<file path="src/rtl/core_pipe_ctrl.sv">
// Pipeline sequencing controller for the KayRV32 core: stall/flush enables for
// IF/ID/EX, trap sequencing and a saturating stall-cycle counter.
module core_pipe_ctrl #(
  parameter int unsigned FLUSH_CYC    = 2,
  parameter int unsigned MEM_TIMEOUT  = 64,
  parameter bit          HALT_ON_TRAP = 1'b1,
  parameter int unsigned CNT_W        = 16
) (
  input  logic             i_Clk,
  input  logic             i_Rstn,
  input  logic [4:0]       i_IdRs1,
  input  logic             i_IdRs1Used,
  input  logic [4:0]       i_IdRs2,
  input  logic             i_IdRs2Used,
  input  logic [4:0]       i_ExRd,
  input  logic             i_ExIsLoad,
  input  logic             i_BrTaken,
  input  logic             i_Exception,
  input  logic             i_Event,
  input  logic             i_MemReq,
  input  logic             i_MemAck,
  output logic             o_StallIF,
  output logic             o_StallID,
  output logic             o_FlushID,
  output logic             o_FlushEX,
  output logic             o_Trap,
  output logic [1:0]       o_Cause,
  output logic             o_Halted,
  output logic [CNT_W-1:0] o_StallCnt
);

  localparam int unsigned FC_W = 3;
  localparam int unsigned WC_W = 8;

  typedef enum logic [2:0] {
    ST_RUN     = 3'd0,
    ST_MEMWAIT = 3'd1,
    ST_FLUSH   = 3'd2,
    ST_TRAP    = 3'd3,
    ST_HALT    = 3'd4
  } state_t;

  state_t            state, state_nxt;
  logic [FC_W-1:0]   flush_cnt, flush_cnt_nxt;
  logic [WC_W-1:0]   wait_cnt, wait_cnt_nxt;
  logic [1:0]        cause_q, cause_nxt;
  logic [CNT_W-1:0]  stall_cnt;
  logic              load_use, trap_req, mem_wait;
  logic              stall_if, stall_id, flush_id, flush_ex, trap, halted;

  assign load_use = i_ExIsLoad && (i_ExRd != 5'd0) &&
                    ((i_IdRs1Used && (i_IdRs1 == i_ExRd)) ||
                     (i_IdRs2Used && (i_IdRs2 == i_ExRd)));
  assign trap_req = i_Exception || i_Event;
  assign mem_wait = i_MemReq && !i_MemAck;

  // Next-state and stage-enable decode; RUN decisions act in the same cycle.
  always_comb begin
    state_nxt     = state;
    flush_cnt_nxt = flush_cnt;
    wait_cnt_nxt  = wait_cnt;
    cause_nxt     = cause_q;
    stall_if      = 1'b0;
    stall_id      = 1'b0;
    flush_id      = 1'b0;
    flush_ex      = 1'b0;
    trap          = 1'b0;
    halted        = 1'b0;
    case (state)
      ST_RUN: begin
        if (trap_req) begin
          flush_id  = 1'b1;
          flush_ex  = 1'b1;
          cause_nxt = i_Exception ? 2'd1 : 2'd2;
          state_nxt = ST_TRAP;
        end else if (i_BrTaken) begin
          flush_id      = 1'b1;
          flush_ex      = 1'b1;
          flush_cnt_nxt = FC_W'(FLUSH_CYC - 1);
          if (FLUSH_CYC > 1) state_nxt = ST_FLUSH;
        end else if (mem_wait) begin
          wait_cnt_nxt = '0;
          state_nxt    = ST_MEMWAIT;
        end else if (load_use) begin
          stall_if = 1'b1;
          stall_id = 1'b1;
        end
      end
      ST_MEMWAIT: begin
        if (i_MemAck) begin
          state_nxt = ST_RUN;
        end else begin
          stall_if     = 1'b1;
          stall_id     = 1'b1;
          wait_cnt_nxt = wait_cnt + WC_W'(1);
          if (wait_cnt == WC_W'(MEM_TIMEOUT - 1)) begin
            cause_nxt = 2'd3;
            state_nxt = ST_TRAP;
          end
        end
      end
      ST_FLUSH: begin
        flush_id = 1'b1;
        flush_ex = 1'b1;
        if (i_BrTaken) begin
          flush_cnt_nxt = FC_W'(FLUSH_CYC - 1);
        end else begin
          flush_cnt_nxt = (flush_cnt == '0) ? '0 : flush_cnt - FC_W'(1);
          if (flush_cnt <= FC_W'(1)) state_nxt = ST_RUN;
        end
      end
      ST_TRAP: begin
        trap      = 1'b1;
        stall_if  = 1'b1;
        flush_id  = 1'b1;
        flush_ex  = 1'b1;
        state_nxt = HALT_ON_TRAP ? ST_HALT : ST_RUN;
      end
      ST_HALT: begin
        halted   = 1'b1;
        stall_if = 1'b1;
        stall_id = 1'b1;
      end
      default: state_nxt = ST_RUN;
    endcase
  end

  // Reset forces every enable low in the very cycle it is sampled.
  assign o_StallIF  = i_Rstn && stall_if;
  assign o_StallID  = i_Rstn && stall_id;
  assign o_FlushID  = i_Rstn && flush_id;
  assign o_FlushEX  = i_Rstn && flush_ex;
  assign o_Trap     = i_Rstn && trap;
  assign o_Halted   = i_Rstn && halted;
  assign o_Cause    = cause_q;
  assign o_StallCnt = stall_cnt;

  always_ff @(posedge i_Clk) begin
    if (!i_Rstn) begin
      state     <= ST_RUN;
      flush_cnt <= '0;
      wait_cnt  <= '0;
      cause_q   <= 2'd0;
      stall_cnt <= '0;
    end else begin
      state     <= state_nxt;
      flush_cnt <= flush_cnt_nxt;
      wait_cnt  <= wait_cnt_nxt;
      cause_q   <= cause_nxt;
      if (o_StallID && (stall_cnt != '1)) stall_cnt <= stall_cnt + CNT_W'(1);
    end
  end

endmodule
</file>
<file path="config.mk">
export PLATFORM = ihp-sg13g2
export DESIGN_NAME = core_pipe_ctrl
export DESIGN_NICKNAME = d
export VERILOG_FILES = /design/src/rtl/core_pipe_ctrl.sv
export SDC_FILE = /design/constraint.sdc
export NUM_CORES = 1
export LEC_CHECK = 0
export BUFFER_PORTS_ARGS = -buffer_cell sg13g2_buf_2
export CORE_ASPECT_RATIO = 0.7
export CORE_UTILIZATION = 40
export CTS_CLUSTER_SIZE = 6
export DETAILED_ROUTE_END_ITERATION = 16
export GPL_TIMING_DRIVEN = 0
export PLACE_DENSITY = 0.62
export SETUP_SLACK_MARGIN = 0.5
export SLEW_MARGIN = 20
export SYNTH_ARGS = -nofsm -noshare
export SYNTH_HDL_FRONTEND = slang
export SYNTH_SLANG_ARGS = --single-unit
export TNS_END_PERCENT = 100
</file>
<file path="constraint.sdc">
create_clock -name i_Clk -period 3.8 [get_ports i_Clk]
set_clock_uncertainty 0.05 [all_clocks]
set_input_delay 0.19 -clock i_Clk [delete_from_list [all_inputs] [get_ports i_Clk]]
set_output_delay 0.19 -clock i_Clk [all_outputs]
set_load 0.02 [all_outputs]
</file>
==> results of run 1 <==
kinds of logic (layout without fill, tap and decap cells):
kind of cell / after synthesis / after routing
and+or+nand+nor: 121 / 121
DFF: 32 / 32
xor gates and xnor gates: 10 / 10
buffers and inverters: 26 / 94
other: 1 / 32
muxes: 9 / 9
AOI/OAI and AO/OA: 49 / 49
cell type report:
cell class / count / area (sq um) / share of cell area
Inverter: 13 / 70.8 / 0.0153
Clock buffer: 9 / 131 / 0.0282
Sequential cell: 32 / 1570 / 0.339
Buffer: 13 / 176 / 0.0381
Multi-Input combinational cell: 189 / 1930 / 0.418
Tie cell: 32 / 232 / 0.0502
Timing Repair Buffer: 59 / 515 / 0.111
synthesized netlist by cell type (all sizes together):
cell	n
a21o	8
a21oi	18
a221oi	1
a22oi	7
and2	17
and3	5
and4	6
buf	13
dfrbpq	32
inv	13
mux2	9
nand2	12
nand2b	4
nand3	15
nand3b	2
nand4	3
nor2	28
nor2b	6
nor3	9
nor4	7
o21ai	15
or2	4
or3	2
or4	1
tiehi	1
xnor2	2
xor2	8
registers in the layout, indices dropped and copies added, names as in the netlist:
register    flops
flush_cnt       3
o_Cause         2
o_StallCnt     16
state           3
wait_cnt        8
metrics by stage:
stage,utilization,cells
2_1_floorplan,-,279
3_3_place_gp,0.483,327
3_5_place_dp,0.491,338
4_1_cts,0.506,347
5_1_grt,0.506,347
6_report,0.506,347
report_power, final:
group          switching [mW]  total [mW]  internal [mW]
sequential             0.0133       0.509          0.496
clock                  0.0802       0.167         0.0864
combinational           0.148       0.274          0.127
cell usage in the layout, fill, tap and decap left out, types with 5 or more instances in the layout:
cell type / synthesis / layout
a21o_1: 8 / 8
a21oi_1: 18 / 18
a22oi_1: 7 / 7
and2_1: 17 / 17
and3_1: 5 / 5
and4_1: 6 / 6
buf_1: 6 / 17
buf_2: 1 / 49
buf_4: 2 / 11
dfrbpq_1: 32 / 32
inv_1: 13 / 13
mux2_1: 9 / 9
nand2_1: 12 / 12
nand3_1: 15 / 15
nor2_1: 28 / 28
nor2b_1: 6 / 6
nor3_1: 8 / 8
nor4_1: 6 / 6
o21ai_1: 15 / 15
tiehi: 1 / 32
xor2_1: 8 / 8
path summary, 6_finish.rpt:
kind	from	endpoint	cells after the start
worst max-delay path	state[0]	o_StallIF	12
worst min-delay path	i_Rstn	o_StallCnt[0]	3
worst max register to register	state[0]	o_StallCnt[2]	11
worst min register to register	o_Cause[1]	o_Cause[1]	2
metal layers:
metal / share of wire / routed length [um] / up-vias / GRT usage
Metal2: 0.49 / 3780 / 833 / 0.143
Metal1: - / - / 1059 / -
Metal4: 0.0039 / 30 / 0 / 0
Metal3: 0.50 / 3830 / 11 / 0.114
Metal5: 0 / 0 / - / 0
worst reg2reg max path, stage by stage (launching register included):
cell,delay (ns)
dfrbpq_1,0.18
buf_8,0.08
buf_1,0.13
or3_1,0.20
nand3b_1,0.15
or2_1,0.13
o21ai_1,0.10
buf_4,0.15
buf_8,0.08
buf_1,0.16
nand3_1,0.13
mux2_1,0.16
==> impl_metrics.json, run 1 <==
{
  "cts_buffers": 9,
  "drt-total-wl_mm": 7.64,
  "ff2ff_setup_slack_ns": 1.98,
  "worstPathCellList": "buf_8, buf_1, or3_1, nand3b_1, or2_1, o21ai_1, buf_4, buf_8, buf_1, and2_1, or2_1, buf_2",
  "final_nets": 374,
  "yosysSeqAreaShare": 0.418,
  "whs_ns": 0.180,
  "portBuffers": 48,
  "syn2layout_area_growth_pct": 23.2,
  "hold_class": "primary input to flop",
  "drcViolationCount": 0,
  "hpwl_mm": 6.04,
  "synth_seq_cells": 32,
  "wl_per_cell_um": 22.0,
  "path_class": "flop to primary output",
  "slew_viol_final": 0,
  "tap_cells": 0,
  "clock_path_buffers": 2,
  "rsz0062_at_grt": "false",
  "grt_overflow": 0,
  "synth-compound-area-share": 0.131,
  "fmax_ghz": 0.467,
  "yosysTopAreaCellShare": 0.418,
  "critPathArrivalTime_ns": 1.90,
  "fillers": 559,
  "synthMuxAreaShare": 0.0435,
  "worstPathMaxFanout": 8,
  "end_kind": "primary output",
  "rows": 21,
  "slew_headroom": 0.865,
  "cts-htree-levels": 3,
  "placed_area_sq_mm": 0.00449,
  "clkTransAtPathRegs_ns": 0.04,
  "syn_inst": 248,
  "synth_xor_area_frac": 0.0387,
  "synth.area.top_cells": "dfrbpq_1, nor2_1, a21oi_1",
  "cts_tree": "done",
  "hold_buffers": 0,
  "ant_nets": 0,
  "grt_pass1_wl_mm": 12.6,
  "drtIter0Drc": 129,
  "crit_slowest_cell": "or3_1",
  "vias_per_cell": 5.48,
  "antenna_found_initial": 0,
  "irDropWorstVdd_mv": 2.14,
  "status": "completed",
  "dieArea_sq_mm": 0.0175,
  "first_global_vias": 2087,
  "p_total_mw": 0.951,
  "period_needed_ns": 2.14,
  "synthDistinctLibCells": 32,
  "firstDrtPassIters": 4,
  "grt_start_max_net_pins": 9,
  "cpPeakStageDelay_ns": 0.20,
  "ctsResizeCount": 0,
  "track_usage": 0.0636,
  "diodes": 0,
  "tightestPinTransition_ns": 0.339,
  "start_kind": "flop",
  "hold_violations": 0,
  "leakagePower_nw": 298,
  "setup_violations": 0,
  "io_pins": 49,
  "drv_fanout": 0,
  "die_width_um": 151,
  "avgSynthCellArea_sq_um": 15.1,
  "synth_comb_area_leader": "simple AND/OR/NAND/NOR gates",
  "core_sq_mm": 0.00914,
  "worstPathRequired_ns": 3.56,
  "die_h_um": 116,
  "fin_setup_tns_ns": 0,
  "ys_warn_count": 1,
  "initial_core_util": 0.411,
  "dp_slack_ns": 1.88,
  "cpLargestDelayFamily": "buffers and inverters",
  "place_congestion": 0.565,
  "clkLatencyLatePin_ns": 0.23,
  "cts-root-buf": "buf_4",
  "design_area_sq_mm": 0.00462,
  "synth-simple-area-share": 0.302,
  "yosysTopAreaCell": "dfrbpq_1",
  "num_vias": 1903,
  "crit_buf_inv": 6,
  "p_per_area_mw_per_mm2": 206,
  "drive_gt1_frac": 0.190,
  "setup_ws_ns": 1.66,
  "postCtsSetupBuffers": 0,
  "cap_violations": 0,
  "clkSinkCount": 32,
  "syn-cell-area_sq_mm": 0.00375,
  "fin_crit_sh": 0.563
}
(Power assumes the default switching activity.)
==> run 2, diff against run 1 <==
Clock period 3.8 ns to 2.2 ns, I/O delays scaled along.
==> run 2 against run 1 <==
Effect of this change: largest cell class unchanged; wire length increased by 6.8%; critical endpoint is now state[1]; register-to-register slack got worse by 1.7 ns; cell count increased by 7.5%; highest routed layer unchanged; sequential cell count unchanged; clock power increased by 74%.
==> impl_metrics.json, run 2 (same netlist as run 1, synthesis figures left out) <==
{
  "tightestPinTransition_ns": 0.341,
  "utilization": 0.549,
  "dr_wl_metal4_um": 99,
  "start_kind": "flop",
  "largest_reg_flops": 16,
  "fin_crit_sh": 0.856,
  "setup_ws_ns": 0.317,
  "cts-root-buf": "buf_4",
  "critPathArrivalTime_ns": 1.95,
  "worstPathRequired_ns": 2.27,
  "drv_fanout": 0,
  "status": "completed",
  "syn2layout_area_growth_pct": 33.8,
  "slew_headroom": 0.864,
  "fin_setup_tns_ns": 0,
  "place_congestion": 0.565,
  "placed_cells": 338,
  "antenna_found_initial": 0,
  "tap_cells": 0,
  "dieArea_sq_mm": 0.0175,
  "cap_violations": 0,
  "cts-htree-levels": 3,
  "drt-total-wl_mm": 8.16,
  "diodes": 0,
  "grt_overflow": 0,
  "leakagePower_nw": 284,
  "wl_per_cell_um": 21.9,
  "vias_per_cell": 5.42,
  "end_kind": "flop",
  "final_common_cell": "buf_2",
  "rows": 21,
  "fmax_ghz": 0.531,
  "irDropWorstVdd_mv": 3.39,
  "drive_gt1_frac": 0.204,
  "wl_metal2_mm": 4.17,
  "slew_viol_final": 0,
  "setup_violations": 0,
  "p_total_mw": 1.81,
  "hold_buffers": 0,
  "design_area_sq_mm": 0.00502,
  "use_metal2": 0.150,
  "p_per_area_mw_per_mm2": 360,
  "first_global_vias": 2136,
  "placed_area_sq_mm": 0.00449,
  "num_vias": 2021,
  "core_sq_mm": 0.00914,
  "hpwl_mm": 6.04,
  "rsz0062_at_grt": "true",
  "metal3_usage": 0.114,
  "initial_core_util": 0.411,
  "firstDrtPassIters": 4,
  "r2r_start": "state[2]",
  "grt_busiest_layer": "Metal2",
  "rr_endpoint": "state[1]",
  "cp-startpoint": "state[2]",
  "drtIter0Drc": 152,
  "portBuffers": 48,
  "die_width_um": 151,
  "clock_path_buffers": 2,
  "grt_pass1_wl_mm": 13.0,
  "ant_nets": 0,
  "grt_util_metal4": 0,
  "dp_slack_ns": 0.360,
  "rr_worst_depth": 19,
  "ff2ff_setup_slack_ns": 0.32,
  "worstPathMaxFanout": 3,
  "io_pins": 49,
  "whs_ns": 0.0953,
  "grt_start_max_net_pins": 9,
  "clkTransAtPathRegs_ns": 0.04,
  "cp-endpoint": "state[1]",
  "metal3WireLength_mm": 3.88,
  "hold_violations": 0,
  "path_class": "flop to flop",
  "mostFrequentLayoutCells": "buf_2, buf_1, tiehi",
  "drcViolationCount": 0,
  "track_usage": 0.0653,
  "cts_buffers": 9,
  "period_needed_ns": 1.88,
  "clkSinkCount": 32,
  "clkLatencyLatePin_ns": 0.23,
  "hold_class": "primary input to flop",
  "final_nets": 400,
  "die_h_um": 116,
  "cts_tree": "done",
  "final_cells": 373
}
-- run 2: how the worst min path moves through the flow --
stage | cells past startpoint | endpoint | slack (ns) | start
final | 3 | o_StallCnt[0] | 0.1 | i_Rstn
after global routing | 3 | o_StallCnt[0] | 0.09 | i_Rstn
after CTS | 3 | o_StallCnt[0] | 0.09 | i_Rstn
after detailed placement | 2 | flush_cnt[2] | 0.24 | flush_cnt[2]
after global placement | 2 | o_Cause[1] | 0.24 | o_Cause[1]
after floorplan | 2 | flush_cnt[2] | 0.22 | flush_cnt[2]
-- run 2: area by class of cell --
class                      count  area [sq um]
buffer                        13           185
multi-input combinational    189          1940
sequential                    32          1570
tie                           32           232
clock buffer                   9           131
fill                         533          4120
inverter                      13          70.8
timing repair buffer          85           898
-- run 2: layer usage --
layer,vias up,share of wire
Metal1,1111,-
Metal2,882,0.51
Metal3,28,0.48
Metal4,0,0.012
Metal5,-,0
-- run 2: power by group --
part           total, mW  internal (mW)  switching (mW)
clock network      0.290          0.149           0.141
logic              0.637          0.346           0.292
registers          0.883          0.859          0.0236
total               1.81           1.35           0.456
-- run 2: repair_timing --
item	CTS	global route
pin swaps	3	4
endpoints found under the hold margin	0	0
setup buffers	16	10
resized for setup	14	13
endpoints found under the setup margin	13	9
-- run 2: critical path, cell delays in order, from the launching register on --
cell and delay (ns):
dfrbpq_2 0.19, buf_8 0.07, buf_16 0.07, or3_1 0.15, nand3b_1 0.13, buf_1 0.10
buf_1 0.07, buf_1 0.06, buf_1 0.06, buf_1 0.06, buf_1 0.06, buf_1 0.06
buf_1 0.06, buf_1 0.06, buf_1 0.06, buf_1 0.06, buf_1 0.06, o21ai_1 0.06
mux2_1 0.19, and2_1 0.07
==> run 3, diff against run 2 <==
Settings changed: GPL_TIMING_DRIVEN 0 to 1.
==> run 3 against run 2 <==
Effect of this change: utilization fell by 5.7 points; combinational power fell by 38%; first-iteration DRC count fell by 26%; non-clock buffer count fell by 33; global-route usage fell by 0.78 points; register-to-register slack improved by 0.34 ns; sequential power rose by 0.9%; count of clock-buffer cells in the layout did not move; design area fell by 10%.
==> impl_metrics.json, run 3 (same netlist as run 1, synthesis figures left out) <==
{
  "fmax_ghz": 0.650,
  "drv_fanout": 0,
  "crit_top_cell": "and4_1",
  "whs_ns": 0.0444,
  "crit_slowest_cell": "and4_1",
  "cap_violations": 0,
  "setup_violations": 0,
  "start_kind": "flop",
  "end_kind": "flop",
  "drive_gt1_frac": 0.188,
  "wl_per_cell_um": 20.8,
  "die_width_um": 151,
  "fillers": 544,
  "portBuffers": 48,
  "io_pins": 49,
  "grt_overflow": 0,
  "firstDrtPassIters": 4,
  "core_sq_mm": 0.00914,
  "first_global_vias": 1942,
  "final_cells": 340,
  "dr_wl_metal4_um": 97,
  "clkSinkCount": 32,
  "tap_cells": 0,
  "cp-startpoint": "o_StallCnt[2]",
  "antenna_found_initial": 0,
  "slew_headroom": 0.862,
  "vias_per_cell": 5.52,
  "fin_crit_sh": 0.700,
  "hold_buffers": 0,
  "path_class": "flop to flop",
  "cp-endpoint": "o_StallCnt[7]",
  "critPathArrivalTime_ns": 1.60,
  "ant_nets": 0,
  "final_nets": 367,
  "initial_core_util": 0.411,
  "clock_path_buffers": 2,
  "cts_tree": "done",
  "drcViolationCount": 0,
  "cts_buffers": 9,
  "track_usage": 0.0575,
  "fin_setup_tns_ns": 0,
  "placed_cells": 327,
  "num_vias": 1877,
  "rsz0062_at_grt": "false",
  "diodes": 0,
  "clkTransAtPathRegs_ns": 0.04,
  "place_congestion": 0.560,
  "hold_violations": 0,
  "slew_viol_final": 0,
  "largest_reg_flops": 16,
  "drt-total-wl_mm": 7.07,
  "dieArea_sq_mm": 0.0175,
  "syn2layout_area_growth_pct": 19.9,
  "hpwl_mm": 5.65,
  "status": "completed",
  "drtIter0Drc": 112,
  "metal3WireLength_mm": 3.56,
  "clkLatencyLatePin_ns": 0.22,
  "mostFrequentLayoutCells": "buf_2, tiehi, dfrbpq_1",
  "r2r_start": "o_StallCnt[2]",
  "tightestPinTransition_ns": 0.347,
  "grt_start_max_net_pins": 9,
  "final_common_cell": "buf_2",
  "worstPathMaxFanout": 7,
  "rows": 21,
  "irDropWorstVdd_mv": 7.53,
  "worstPathRequired_ns": 2.26,
  "cts-htree-levels": 3,
  "grt_pass1_wl_mm": 11.4,
  "dr.max_layer_used": "Metal4",
  "ff2ff_setup_slack_ns": 0.66,
  "cpPeakStageDelay_ns": 0.23,
  "leakagePower_nw": 309,
  "period_needed_ns": 1.54,
  "p_per_area_mw_per_mm2": 348,
  "cts-root-buf": "buf_4",
  "wl_metal2_mm": 3.41,
  "rr_worst_depth": 7,
  "rr_endpoint": "o_StallCnt[7]",
  "die_h_um": 116,
  "hold_class": "primary input to flop",
  "worstPathCellList": "and4_1, and4_1, nand4_1, buf_2, and2_1, nand3_1, mux2_1"
}
-- run 3: power breakdown --
group	switching (mW)	total [mW]	internal (mW)
Sequential	0.0322	0.891	0.859
Clock	0.134	0.284	0.149
Combinational	0.228	0.394	0.165
Total	0.395	1.57	1.17
-- run 3: critical path: cells and delay by family (launching register included) --
kind	cells	cell delay (ns)
muxes	1	0.16
DFF	1	0.22
buffers and inverters	1	0.16
and+or+nand+nor	5	0.84
-- run 3: worst min-delay path by stage --
| stage | slack (ns) | startpoint | cells past startpoint | endpoint |
|---|---|---|---|---|
| after floorplan | 0.22 | flush_cnt[2] | 2 | flush_cnt[2] |
| after global placement | 0.24 | flush_cnt[2] | 2 | flush_cnt[2] |
| after detailed placement | 0.25 | flush_cnt[2] | 2 | flush_cnt[2] |
| after CTS | 0.04 | i_Rstn | 2 | o_StallCnt[0] |
| after global routing | 0.04 | i_Rstn | 2 | flush_cnt[0] |
| final | 0.04 | i_Rstn | 3 | flush_cnt[2] |
-- run 3: layout make-up --
| cell class | count | area (sq um) | area share |
|---|---|---|---|
| clock buffer | 9 | 131 | 0.0290 |
| inverter | 13 | 70.8 | 0.0157 |
| multi-input combinational | 189 | 1930 | 0.429 |
| sequential | 32 | 1570 | 0.349 |
| tie | 32 | 232 | 0.0516 |
| timing repair buffer | 65 | 566 | 0.126 |
-- run 3: per-stage QoR --
step | setup slack [ns] | power [mW] | utilization | instance area (sq um)
global route | 0.510 | 1.66 | 0.492 | 4500
floorplan | 0.800 | 1.22 | - | 3980
global placement | 0.633 | 1.28 | 0.474 | 4330
CTS | 0.562 | 1.57 | 0.488 | 4460
detailed placement | 0.569 | 1.28 | 0.474 | 4330
finish | 0.661 | 1.57 | 0.492 | 4500
-- run 3: metal layers --
metal   global-route usage  vias up
Metal1                   -     1045
Metal2               0.124      813
Metal3               0.106       19
Metal4            0.000764        0
Metal5                   0        -
-- run 3: timing repair --
| item | 4_1_cts | 5_1_grt |
|---|---|---|
| setup endpoints to repair | 0 | 10 |
| resized for setup | 0 | 5 |
| setup buffers | 0 | 4 |
